--- src/rtl/comms_pkg.sv ---
// ============================================================================
// comms_pkg : shared header-field constants, packet types and RX FSM states
// Revision  : 1.0
// ============================================================================
`default_nettype none

package comms_pkg;

  localparam int HDR_TYPE_BIT = 15;
  localparam int HDR_LEN_MSB  = 7;
  localparam int HDR_LEN_LSB  = 0;

  localparam logic PKT_CTRL = 1'b1;
  localparam logic PKT_DATA = 1'b0;

  typedef enum logic [2:0] {
    RX_IDLE  = 3'd0,
    RX_FILL  = 3'd1,
    RX_DROP  = 3'd2,
    RX_READY = 3'd3,
    RX_HELD  = 3'd4
  } rx_state_t;

  function automatic logic [7:0] hdr_len(input logic [15:0] w);
    return w[HDR_LEN_MSB:HDR_LEN_LSB];
  endfunction

  function automatic logic hdr_type(input logic [15:0] w);
    return w[HDR_TYPE_BIT];
  endfunction

endpackage

`default_nettype wire

--- src/rtl/comms_fifo.sv ---
// ============================================================================
// comms_fifo : synchronous show-ahead FIFO, push accepted when full if a pop
//              happens in the same cycle
// Revision   : 1.0
// ============================================================================
`default_nettype none

module comms_fifo #(
  parameter int WIDTH = 16,
  parameter int DEPTH = 16
) (
  input  logic             clk,
  input  logic             rst,
  input  logic             push,
  input  logic [WIDTH-1:0] din,
  input  logic             pop,
  output logic [WIDTH-1:0] dout,
  output logic             full,
  output logic             empty
);

  localparam int AW = $clog2(DEPTH);

  logic [WIDTH-1:0] mem [DEPTH];
  logic [AW:0]      wr_q, wr_d;
  logic [AW:0]      rd_q, rd_d;
  logic             push_ok;
  logic             pop_ok;

  // Pointers carry one extra wrap bit so full and empty are distinguishable
  assign empty   = (wr_q == rd_q);
  assign full    = (wr_q[AW] != rd_q[AW]) && (wr_q[AW-1:0] == rd_q[AW-1:0]);
  assign pop_ok  = pop && !empty;
  assign push_ok = push && (!full || pop_ok);
  assign dout    = mem[rd_q[AW-1:0]];

  always_comb begin
    wr_d = wr_q;
    rd_d = rd_q;
    if (push_ok) wr_d = wr_q + 1'b1;
    if (pop_ok)  rd_d = rd_q + 1'b1;
  end

  always_ff @(posedge clk or posedge rst) begin
    if (rst) begin
      wr_q <= '0;
      rd_q <= '0;
    end else begin
      wr_q <= wr_d;
      rd_q <= rd_d;
    end
  end

  always_ff @(posedge clk) begin
    if (push_ok) mem[wr_q[AW-1:0]] <= din;
  end

endmodule

`default_nettype wire

--- src/rtl/comms_gpp_port.sv ---
// ============================================================================
// comms_gpp_port : comms-processor endpoint of the GPP link; one-packet RX
//                  buffer gated by rtr strobes, framed TX FIFO to the network
// Revision       : 1.0
// ============================================================================
`default_nettype none

module comms_gpp_port
  import comms_pkg::*;
#(
  parameter int RX_DEPTH = 64,
  parameter int TX_DEPTH = 16
) (
  input  logic                        clk,
  input  logic                        rst,
  input  logic                        enable_rtr,
  input  logic                        gpp_rtr_cp,
  input  logic                        gpp_rtr_dp,
  input  logic                        gpp_trf_dp,
  input  logic [15:0]                 gpp_tx_data,
  input  logic [$clog2(RX_DEPTH)-1:0] gpp_rx_addr,
  output logic [15:0]                 RAM_rx_data_out,
  output logic                        data_rx_flag,
  output logic                        gpp_trf_cp,
  input  logic                        net_rx_valid,
  input  logic [15:0]                 net_rx_data,
  output logic                        net_rx_ready,
  output logic                        net_tx_valid,
  output logic [15:0]                 net_tx_data,
  output logic                        net_tx_last,
  input  logic                        net_tx_ready,
  output logic                        rx_err,
  output logic                        tx_overflow
);

  localparam int RX_AW = $clog2(RX_DEPTH);

  rx_state_t         rx_state_q, rx_state_d;
  logic              rx_type_q, rx_type_d;
  logic [7:0]        rx_len_q, rx_len_d;
  logic [7:0]        rx_idx_q, rx_idx_d;
  logic              rx_err_q, rx_err_d;
  logic              run_q;
  logic              rx_hs;
  logic              ram_we;
  logic [RX_AW-1:0]  ram_waddr;
  logic [15:0]       rx_ram [RX_DEPTH];

  // run_q keeps net_rx_ready low until the first edge after reset release
  always_ff @(posedge clk or posedge rst) begin
    if (rst) begin
      rx_state_q <= RX_IDLE;
      rx_type_q  <= PKT_DATA;
      rx_len_q   <= '0;
      rx_idx_q   <= '0;
      rx_err_q   <= 1'b0;
      run_q      <= 1'b0;
    end else begin
      rx_state_q <= rx_state_d;
      rx_type_q  <= rx_type_d;
      rx_len_q   <= rx_len_d;
      rx_idx_q   <= rx_idx_d;
      rx_err_q   <= rx_err_d;
      run_q      <= 1'b1;
    end
  end

  assign net_rx_ready = run_q && ((rx_state_q == RX_IDLE) || (rx_state_q == RX_FILL) ||
                                  (rx_state_q == RX_DROP));
  assign rx_hs        = net_rx_valid && net_rx_ready;

  always_comb begin
    rx_state_d = rx_state_q;
    rx_type_d  = rx_type_q;
    rx_len_d   = rx_len_q;
    rx_idx_d   = rx_idx_q;
    rx_err_d   = rx_err_q;
    ram_we     = 1'b0;
    ram_waddr  = '0;
    case (rx_state_q)
      RX_IDLE: if (rx_hs) begin
        ram_we    = 1'b1;
        rx_type_d = hdr_type(net_rx_data);
        rx_len_d  = hdr_len(net_rx_data);
        rx_idx_d  = 8'd1;
        if (hdr_len(net_rx_data) == 8'd0) begin
          rx_state_d = RX_READY;
        end else if (int'(hdr_len(net_rx_data)) > RX_DEPTH - 1) begin
          rx_state_d = RX_DROP;
          rx_err_d   = 1'b1;
        end else begin
          rx_state_d = RX_FILL;
        end
      end
      RX_FILL: if (rx_hs) begin
        ram_we    = 1'b1;
        ram_waddr = RX_AW'(rx_idx_q);
        if (rx_idx_q == rx_len_q) rx_state_d = RX_READY;
        else                      rx_idx_d   = rx_idx_q + 8'd1;
      end
      RX_DROP: if (rx_hs) begin
        if (rx_idx_q == rx_len_q) rx_state_d = RX_IDLE;
        else                      rx_idx_d   = rx_idx_q + 8'd1;
      end
      RX_READY: begin
        if (enable_rtr && ((rx_type_q == PKT_CTRL) ? gpp_rtr_cp : gpp_rtr_dp))
          rx_state_d = RX_HELD;
      end
      RX_HELD: begin
        if (!enable_rtr) rx_state_d = RX_IDLE;
      end
      default: rx_state_d = RX_IDLE;
    endcase
  end

  always_ff @(posedge clk) begin
    if (ram_we) rx_ram[ram_waddr] <= net_rx_data;
  end

  assign data_rx_flag    = (rx_state_q == RX_HELD);
  assign gpp_trf_cp      = data_rx_flag && rx_type_q;
  assign RAM_rx_data_out = data_rx_flag ? rx_ram[gpp_rx_addr] : 16'h0000;
  assign rx_err          = rx_err_q;

  logic        tx_full, tx_empty, tx_pop;
  logic [15:0] tx_head;
  logic        tx_hdr_q, tx_hdr_d;
  logic [7:0]  tx_rem_q, tx_rem_d;
  logic        tx_ovf_q, tx_ovf_d;

  comms_fifo #(
    .WIDTH (16),
    .DEPTH (TX_DEPTH)
  ) u_tx_fifo (
    .clk   (clk),
    .rst   (rst),
    .push  (gpp_trf_dp),
    .din   (gpp_tx_data),
    .pop   (tx_pop),
    .dout  (tx_head),
    .full  (tx_full),
    .empty (tx_empty)
  );

  assign net_tx_valid = !tx_empty;
  assign tx_pop       = net_tx_valid && net_tx_ready;
  assign net_tx_data  = net_tx_valid ? tx_head : 16'h0000;
  assign net_tx_last  = net_tx_valid &&
                        (tx_hdr_q ? (hdr_len(tx_head) == 8'd0) : (tx_rem_q == 8'd1));
  assign tx_overflow  = tx_ovf_q;

  always_comb begin
    tx_hdr_d = tx_hdr_q;
    tx_rem_d = tx_rem_q;
    tx_ovf_d = tx_ovf_q | (gpp_trf_dp && tx_full && !tx_pop);
    if (tx_pop) begin
      if (tx_hdr_q) begin
        if (hdr_len(tx_head) != 8'd0) begin
          tx_hdr_d = 1'b0;
          tx_rem_d = hdr_len(tx_head);
        end
      end else begin
        tx_rem_d = tx_rem_q - 8'd1;
        if (tx_rem_q == 8'd1) tx_hdr_d = 1'b1;
      end
    end
  end

  always_ff @(posedge clk or posedge rst) begin
    if (rst) begin
      tx_hdr_q <= 1'b1;
      tx_rem_q <= '0;
      tx_ovf_q <= 1'b0;
    end else begin
      tx_hdr_q <= tx_hdr_d;
      tx_rem_q <= tx_rem_d;
      tx_ovf_q <= tx_ovf_d;
    end
  end

endmodule

`default_nettype wire

--- config.mk ---
export PLATFORM = asap7
export DESIGN_NAME = comms_gpp_port
export DESIGN_NICKNAME = d
export VERILOG_FILES = /design/src/rtl/comms_pkg.sv /design/src/rtl/comms_fifo.sv /design/src/rtl/comms_gpp_port.sv
export SDC_FILE = /design/constraint.sdc
export NUM_CORES = 1
export LEC_CHECK = 0
export BUFFER_PORTS_ARGS = -buffer_cell BUFx2_ASAP7_75t_R
export CAP_MARGIN = 5
export CORE_ASPECT_RATIO = 0.7
export CORE_MARGIN = 1
export CORE_UTILIZATION = 50
export CORNER = TC
export DETAILED_ROUTE_END_ITERATION = 7
export PLACE_DENSITY = 0.67
export SETUP_SLACK_MARGIN = 5.0
export SLEW_MARGIN = 20
export SYNTH_ARGS = -nofsm -noshare
export SYNTH_HDL_FRONTEND = slang
export SYNTH_SLANG_ARGS = --single-unit
export TNS_END_PERCENT = 100
--- constraint.sdc ---
# times in ps, capacitances in fF
create_clock -name clk -period 450 [get_ports clk]
set_input_delay 45 -clock clk [delete_from_list [all_inputs] [get_ports clk]]
set_output_delay 45 -clock clk [all_outputs]
set_load 0.5 [all_outputs]
==> impl_metrics.tcl, run 1 <==
set metrics [dict create \
    setup_slack_ps -48.95 \
    slew_headroom 0.2152 \
    cts_tree "built" \
    die_y_um 37.91 \
    r2r_slack_ps 0.7 \
    final_cell_mix "DFFHQNx1 (1280), AO21x1 (1052), NAND2x1 (1022)" \
    cts_buffers 69 \
    yosysSeqAreaShare 0.4226 \
    maxCapViolations 0 \
    via_count 66983 \
    clk_path_buf_depth 3 \
    die_x_um 53.30 \
    p_leak_nw 954.9 \
    cts-root-buf "BUFx16f" \
    yosys.area.top_type_share 0.4053 \
    avgSynthCellArea_um2 0.1238 \
    start_util 0.5042 \
    rsz0062_at_grt "yes" \
    finalCritPeriodShare 1.109 \
    critPathCaptureType "primary output" \
    synth_area_um2 920.9 \
    layout_min_cycle_time_ps 499.0 \
    fmax_ghz 2.004 \
    postRouteAntennaNets 0 \
    final_cells 7841 \
    ir_worst_vdd_mv 5.785 \
    htreeDepth 3 \
    path_class "flip-flop to primary output" \
    avgRoutedWirePerCell_um 2.960 \
    setup_viol 14 \
    final_nets 7436 \
    gp_congestion 0.5942 \
    fill_cells 9153 \
    synthCells 7437 \
    final_common_cell "DFFHQNx1" \
    ys.flop_type "DFFHQNx1" \
    clock-sinks 1322 \
    hp-class "input port to asynchronous set/reset pin" \
    p_per_area_mw_per_mm2 11950 \
    slew_viol_final 0 \
    drive_gt1_frac 0.2902 \
    fin_setup_tns_ps -294.8 \
    insertion_delay_ps 100 \
    drtPass1Iterations 5 \
    route.detailed.drc 0 \
    cp_data_arrival_time_ps 454 \
    die-area_mm2 0.002020 \
    placed_cells 7575 \
    grt_pass1_wl_um 33490 \
    tightest_slew_ps 251.2 \
    rows 132 \
    hpwl_um 14610 \
    r2r-start "rx_state_q[1]" \
    gr-total-overflow 0 \
    wirelength_um 23210 \
    drt-initial-drc-count 1767 \
    run_status "complete, but fails checks" \
    grt_max_degree 84 \
    core_area_mm2 0.001826 \
    timing.critical_path.from_type "flip-flop" \
    drt-m2-wl_um 9565 \
    wl_m3_um 9738 \
    antenna_cells 0 \
    skew_ps 13.02 \
    ys_warn_count 1 \
    wl_m4_um 3582 \
    io_buffers 84 \
    async_flop_share 0.03177 \
    yosysTopAreaCell "DFFHQNx1" \
    synth_area_leaders "DFFHQNx1 (41%), AO21x1 (10%), NAND2x1 (9.8%), OA211x2 (7.8%), OA21x2 (7.7%)" \
    cp-startpoint "u_tx_fifo.rd_q[0]" \
    num_io_pins 85 \
    synth_cell_type_count 42 \
    violations "negative setup slack" \
    grt_usage 0.1322 \
    cp_max_fo 8 \
    grt_pass1_vias 55762 \
    clk_pin_slew_ps 18 \
    avgViaCountPerCell 8.543 \
    hold_viol 0 \
    area_growth_pct 6.787 \
    ys_seq_elements 1322 \
    cp.required_ps 405 \
]
==> logic make-up after synthesis <==
| kind of cell | share of synthesized area |
|---|---|
| AOI/OAI and AO/OA | 0.2626 |
| and+or+nand+nor | 0.2221 |
| buffers and inverters | 0.08839 |
| other | 0.00004749 |
| DFF | 0.4226 |
| xor gates and xnor gates | 0.004354 |
==> power by group <==
part	internal, W	leakage, nW	switching, W
Clock	0.00177	58.5	0.00126
Combinational	0.00203	608	0.00161
Sequential	0.00463	288	0.000447
==> final timing paths <==
kind | cells past startpoint | to
max in group asynchronous | 5 | u_tx_fifo.rd_q[1]
worst min-delay path | 4 | tx_rem_q[3]
min in group clk | 3 | rx_len_q[3]
worst max register to register | 11 | rx_ram[38][10]
worst min register to register | 1 | rx_err
worst max-delay path | 11 | net_tx_last
==> metal layers <==
metal	part of all wire	global-route usage	vias up
M1	-	-	24688
M2	0.41	0.3606	37221
M3	0.42	0.2297	4804
M4	0.15	0.04909	264
M5	0.014	0.01350	6
M6	0.00039	0	0
M7	0	0	-
==> synthesized netlist by cell type (4+ instances only) <==
library cell  number
AO21x1          1053
XOR2x2             4
OA21x2           699
XNOR2x2           21
AOI22x1            6
AO32x1             4
NAND2x2            7
OR5x1              4
BUFx3             56
BUFx6f            10
AND3x1           335
OAI21x1           18
INVx1            651
BUFx2            630
OR3x1            323
OA211x2          616
AND2x2            81
AND5x1             4
NOR2x1           484
AND2x4             7
OR4x1             11
AND4x1            14
DFFHQNx1        1280
NAND2x1         1034
AO33x2             5
DFFASRHQNx1       42
OR2x2             14
==> state kept, by name, indices dropped and copies added (netlist names) <==
| register | count |
|---|---|
| tx_rem_q | 8 |
| tx_hdr_q | 1 |
| rx_state_q | 3 |
| rx_idx_q | 8 |
| rx_type_q | 1 |
| u_tx_fifo.wr_q | 5 |
| rx_len_q | 8 |
| run_q | 1 |
| u_tx_fifo.rd_q | 5 |
| tx_overflow | 1 |
| rx_err | 1 |
| u_tx_fifo.mem | 256 |
| rx_ram | 1024 |
==> final cells by class <==
type | instances | area, µm² | area share
multi-input cells | 4762 | 452.1 | 0.4597
tie cells | 43 | 1.881 | 0.001912
repair buffers | 540 | 62.39 | 0.06344
clock buffers | 113 | 35.94 | 0.03654
inverters | 652 | 28.78 | 0.02927
flip-flops and latches | 1322 | 389.2 | 0.3957
clock inverters | 11 | 1.604 | 0.001631
well taps | 398 | 11.61 | 0.01180
==> metrics by stage <==
stage | instance area, µm² | utilization | setup WS (ps) | total power (W) | hold WS (ps)
2_1_floorplan | 922.8 | - | 47.19 | 0.007960 | 51.63
3_3_place_gp | 924.9 | 0.5064 | 6.719 | 0.008386 | 55.95
3_5_place_dp | 924.9 | 0.5064 | 4.103 | 0.008412 | 57.06
4_1_cts | 977.4 | 0.5351 | -54.42 | 0.01164 | 0.3904
5_1_grt | 983.5 | 0.5385 | -63.15 | 0.01204 | 3.791
6_report | 983.5 | 0.5385 | -48.95 | 0.01176 | 9.554
==> timing repair <==
action | in CTS | in global routing
hold buffers | 52 | 1
setup buffers | 44 | 19
endpoints found under the setup margin | 47 | 279
gates resized for setup | 126 | 54
pin swaps | 40 | 40
endpoints found under the hold margin | 353 | 2
cloned | 20 | 7
==> worst max-delay path, stage by stage (launching register included) <==
cell and delay, ps:
DFFASRHQNx1 64, BUFx6f 29, INVx8 13, BUFx12f 21
OA211x2 35, OR3x1 32, AND3x2 23, OR2x2 25
OR5x1 50, NOR3x1 18, OA21x2 26, BUFx3 16
(Power assumes the default switching activity.)
==> run 2, diff against run 1 <==
ABC_AREA = 1   (was not set)
clock period = 590 ps   (was 450 ps; I/O delays follow)
==> impl_metrics.tcl, run 2 <==
set metrics [dict create \
    run_status "complete, no violations" \
    crit_top_cell "AO21x1" \
    dp_slack_ps 78.87 \
    ys_seq_elements 1322 \
    ys.flop_type "DFFHQNx1" \
    slew_viol_final 0 \
    grt_pass1_vias 55334 \
    drtPass1Iterations 4 \
    power_switching_share 0.3294 \
    cp_top_family "compound AO/OA/AOI/OAI gates" \
    fin_setup_tns_ps 0 \
    htreeDepth 3 \
    synth_area_um2 939.2 \
    rows 134 \
    yosysTopAreaCell "DFFHQNx1" \
    io_buffers 84 \
    total_power_w 0.009362 \
    final_nets 7042 \
    r2r_end "rx_ram[48][2]" \
    p_int_w 0.006277 \
    p_leak_nw 855.1 \
    power_switching_w 0.003083 \
    hold_viol 0 \
    multi_input_area_um2 484.5 \
    clk_pin_slew_ps 19 \
    yosys.area.top_type_share 0.3974 \
    path_class "input port to primary output" \
    critPathCaptureType "primary output" \
    sequentialPowerShare 0.421 \
    ys_warn_count 1 \
    avgViaCountPerCell 8.766 \
    final_cells 7455 \
    maxCapViolations 0 \
    route.detailed.drc 0 \
    ir_worst_vdd_mv 5.548 \
    tightest_slew_ps 248.2 \
    r2r_cells 8 \
    die_x_um 53.80 \
    start_util 0.5018 \
    synth_area_leaders "DFFHQNx1 (40%), AO21x1 (19%), NAND2x1 (8.6%), OA21x2 (7.2%), NOR2x1 (4.6%)" \
    yosysMostFrequentCell "AO21x1" \
    placed_cells 7308 \
    cp_data_arrival_time_ps 513 \
    combPwrFrac 0.325 \
    final_cell_mix "AO21x1 (2061), DFFHQNx1 (1280), NAND2x1 (919)" \
    cp_max_fo 80 \
    cts-root-buf "BUFx16f" \
    hp-class "input port to flip-flop" \
    hpwl_um 13840 \
    cts_tree "built" \
    slowest_stage "AO21x1" \
    clock-sinks 1322 \
    largest_reg_flops 1024 \
    finalCritPeriodShare 0.9687 \
    wirelength_um 22980 \
    core_area_mm2 0.001872 \
    grt_usage 0.1293 \
    gr-total-overflow 0 \
    cp.required_ps 531 \
    path_buf_inv 5 \
    final_common_cell "AO21x1" \
    p_per_area_mw_per_mm2 9728 \
    r2r-start "rx_state_q[2]" \
    hold_end "rx_ram[49][3]" \
    setup_slack_ps 18.50 \
    layout_min_cycle_time_ps 571.5 \
    antenna_cells 0 \
    yosysSeqAreaShare 0.4143 \
    avgSynthCellArea_um2 0.1280 \
    timing.hold.ws_ps 12.41 \
    fmax_ghz 1.750 \
    slew_headroom 0.2242 \
    cts_buffers 69 \
    max_stage_delay_ps 50 \
    clk_path_buf_depth 3 \
    insertion_delay_ps 98 \
    async_flop_share 0.03177 \
    via_count 65350 \
    max_flop_register "rx_ram" \
    path_cells "BUFx6f -> INVx4 -> BUFx10 -> BUFx24 -> AO21x1 -> AO21x1 -> AO21x1 -> AO21x1 -> AOI21x1 -> OAI21x1 -> AOI21x1 -> BUFx2" \
    timing.critical_path.from_type "input port" \
    avgRoutedWirePerCell_um 3.083 \
    drive_gt1_frac 0.1693 \
    hp-start "net_rx_data[3]" \
    clkPwrFrac 0.254 \
    rsz0062_at_grt "no" \
    die-area_mm2 0.002059 \
    hold_depth 2 \
    r2r_slack_ps 91 \
    grt_max_degree 116 \
    area_growth_pct 2.459 \
    ff_latch_area_um2 389.2 \
    setup_viol 0 \
    die_y_um 38.26 \
    synthCells 7336 \
    drt-initial-drc-count 1467 \
    fill_cells 9230 \
    num_io_pins 85 \
    postRouteAntennaNets 0 \
    grt_pass1_wl_um 33710 \
    gp_congestion 0.5774 \
    synth_cell_type_count 41 \
    yosys-top-cells-count "AO21x1 (2061), DFFHQNx1 (1280), NAND2x1 (919), OA21x2 (665), BUFx2 (580)" \
    skew_ps 11.72 \
]
[run 2: worst max path at each step]
stage | from | end | cells after the start
after floorplan | u_tx_fifo.rd_q[0] | net_tx_data[14] | 10
after global placement | gpp_rx_addr[1] | RAM_rx_data_out[7] | 11
after detailed placement | gpp_rx_addr[1] | RAM_rx_data_out[4] | 11
after CTS | u_tx_fifo.rd_q[0] | net_tx_last | 12
after global routing | u_tx_fifo.rd_q[0] | net_tx_last | 13
final | gpp_rx_addr[1] | RAM_rx_data_out[4] | 12
[run 2: layout make-up]
class	instances	share of cell area
multi-input combinational	5082	0.5034
sequential	1322	0.4044
clock inverter	16	0.002167
timing repair buffer	263	0.02715
tap	404	0.01224
clock buffer	110	0.03844
tie	43	0.001954
inverter	215	0.01021
[run 2: per-stage QoR]
stage | utilization | cell area, µm²
floorplan | - | 941.1
global placement | 0.4916 | 920.1
detailed placement | 0.4916 | 920.1
CTS | 0.5131 | 960.3
global route | 0.5142 | 962.3
finish | 0.5142 | 962.3
[run 2: logic make-up (layout without fill, tap and decap cells)]
kind of cell,after synthesis,count (layout),share of synthesized area
and+or+nand+nor,1812,1812,0.1819
other,1,43,0.00004657
AOI/OAI and AO/OA,3248,3248,0.3299
DFF,1322,1322,0.4143
buffers and inverters,931,604,0.06999
xor gates and xnor gates,22,22,0.003757
[run 2: power groups by stage]
stage | Clock (W) | Combinational, W | Sequential, W
floorplan | 0 | 0.00269 | 0.00397
global placement | 0 | 0.00296 | 0.00403
detailed placement | 0 | 0.00299 | 0.00404
CTS | 0.00239 | 0.00300 | 0.00395
global route | 0.00246 | 0.00318 | 0.00397
finish | 0.00238 | 0.00304 | 0.00394
[run 2: layer usage]
metal / GRT usage / vias to the layer above / wire (µm) / share of wire
M5: 0.01280 / 4 / 315 / 0.014
M6: 0 / 0 / 7 / 0.00030
M4: 0.03696 / 270 / 2894 / 0.13
M2: 0.3504 / 36763 / 9698 / 0.42
M1: - / 24044 / - / -
M3: 0.2356 / 4269 / 10070 / 0.44
M7: 0 / - / 0 / 0
[run 2: repair_timing]
item | in CTS | in global routing
cloned | 0 | 1
pin swaps | 0 | 1
hold buffers | 13 | 0
endpoints found under the hold margin | 55 | 0
resized for setup | 3 | 0
setup buffers | 0 | 3
endpoints found under the setup margin | 3 | 1
==> run 3, diff against run 2 <==
clock period = 720 ps   (was 590 ps; I/O delays follow)
==> impl_metrics.tcl, run 3 (synthesis gave the netlist of run 2 again) <==
set metrics [dict create \
    run_status "complete, but fails checks" \
    violations "max-slew violations" \
    ir_worst_vdd_mv 4.887 \
    cts_buffers 69 \
    grt_pass1_wl_um 33560 \
    wirelength_um 23010 \
    timing.critical_path.from_type "flip-flop" \
    total_power_w 0.007607 \
    fin_setup_tns_ps 0 \
    hpwl_um 13510 \
    layout_min_cycle_time_ps 661.1 \
    path_cells "INVx4 -> BUFx3 -> NOR2x1 -> OAI21x1 -> INVx1 -> NOR2x1 -> NOR2x1 -> NOR2x1 -> NAND2x1 -> NOR2x1 -> NAND3x1 -> AOI21x1 -> BUFx2" \
    core_area_mm2 0.001872 \
    clock-sinks 1322 \
    max_flop_register "rx_ram" \
    postRouteAntennaNets 0 \
    insertion_delay_ps 95 \
    final_nets 7003 \
    critPathCaptureType "primary output" \
    area_growth_pct 1.971 \
    die_y_um 38.26 \
    cp_top_family "simple AND/OR/NAND/NOR gates" \
    via_count 65639 \
    cp_data_arrival_time_ps 589 \
    hold_depth 2 \
    slowest_stage "DFFASRHQNx1" \
    p_per_area_mw_per_mm2 7942 \
    hold_viol 0 \
    slew_viol_final 61 \
    gp_congestion 0.5723 \
    rows 134 \
    start_util 0.5018 \
    r2r_cells 7 \
    final_common_cell "AO21x1" \
    cts-root-buf "BUFx16f" \
    fin_util 0.5117 \
    htreeDepth 3 \
    drtPass1Iterations 7 \
    route.detailed.drc 0 \
    cp.required_ps 648 \
    avgViaCountPerCell 8.857 \
    cp.depth 13 \
    num_io_pins 85 \
    timing.hold.ws_ps 15.92 \
    avgRoutedWirePerCell_um 3.105 \
    path_class "flip-flop to primary output" \
    wl_m3_um 9951 \
    final_cell_mix "AO21x1 (2061), DFFHQNx1 (1280), NAND2x1 (919)" \
    crit_top_cell "NOR2x1" \
    clk_path_buf_depth 3 \
    setup_viol 0 \
    fmax_ghz 1.513 \
    rsz0062_at_grt "no" \
    die-area_mm2 0.002059 \
    finalCritPeriodShare 0.9182 \
    drive_gt1_frac 0.1637 \
    path_buf_inv 4 \
    gr-total-overflow 0 \
    p_leak_nw 850.0 \
    wl_m4_um 2774 \
    slew_headroom -0.1955 \
    tightest_slew_ps 382.6 \
    skew_ps 9.902 \
    grt_max_degree 125 \
    setup_slack_ps 58.88 \
    maxCapViolations 0 \
    cts_tree "built" \
    largest_reg_flops 1024 \
    dr.max_layer_used "M6" \
    postCtsHoldBufs 2 \
    cp_max_fo 54 \
    io_buffers 84 \
    drt-initial-drc-count 1472 \
    hp-class "input port to flip-flop" \
    antenna_cells 0 \
    grt_usage 0.1292 \
    r2r_slack_ps 194 \
    grt_pass1_vias 54827 \
    drt-m2-wl_um 9955 \
    max_stage_delay_ps 87 \
    cts_setup_buffers 0 \
    die_x_um 53.80 \
    clk_pin_slew_ps 17 \
    dp_slack_ps 167.4 \
    cts-resized-gates 0 \
]
==> run 3: cell count changes in the layout (fill, tap and decap cells not counted), sizes merged <==
cell and change:
BUF -46, CKINVDC -1, INV +3
==> run 3: per-layer routing <==
| layer | track usage | vias up |
|---|---|---|
| M5 | 0.01320 | 2 |
| M1 | - | 23961 |
| M6 | 0 | 0 |
| M7 | 0 | - |
| M4 | 0.03175 | 246 |
| M3 | 0.2310 | 4411 |
| M2 | 0.3603 | 37019 |
==> run 3: path summary, 6_finish.rpt <==
kind                                        end                  from
max in group asynchronous              tx_hdr_q                   rst
setup / recovery                    net_tx_last     u_tx_fifo.rd_q[0]
hold reg to reg            u_tx_fifo.mem[12][5]  u_tx_fifo.mem[12][5]
hold / removal                     rx_ram[3][1]        net_rx_data[1]
min in group asynchronous           tx_rem_q[7]                   rst
setup reg to reg                  rx_ram[30][8]         rx_state_q[0]
==> run 3: report_power, final <==
group          internal [W]  switching [W]  leakage [nW]  total (W)
clock network       0.00110       0.000793          58.6    0.00189
logic               0.00106        0.00143           507    0.00248
registers           0.00293       0.000300           285    0.00323
==> run 3: layout make-up <==
class                      instances  area (µm²)
clock buffer                     103       35.12
sequential                      1322       389.2
clock inverter                    18       2.100
timing repair buffer             224       23.61
multi-input combinational       5082       484.3
tap                              404       11.78
fill                            9245       913.9
tie                               43       1.881
inverter                         215       9.812
==> run 3: worst reg2reg max path, stage delays in order (launching register included) <==
cell         delay, ps
DFFASRHQNx1         84
OA21x2              40
AND3x4              40
AND3x2              48
AND3x1             113
NAND2x2            112
NAND2x1             47
OA21x2              26
==> run 3: per-stage QoR <==
stage          area, µm²  instances
2_1_floorplan      941.1       7378
3_3_place_gp       916.4       7276
3_5_place_dp       916.4       7276
4_1_cts            953.8       7399
5_1_grt            957.8       7411
6_report           957.8       7411
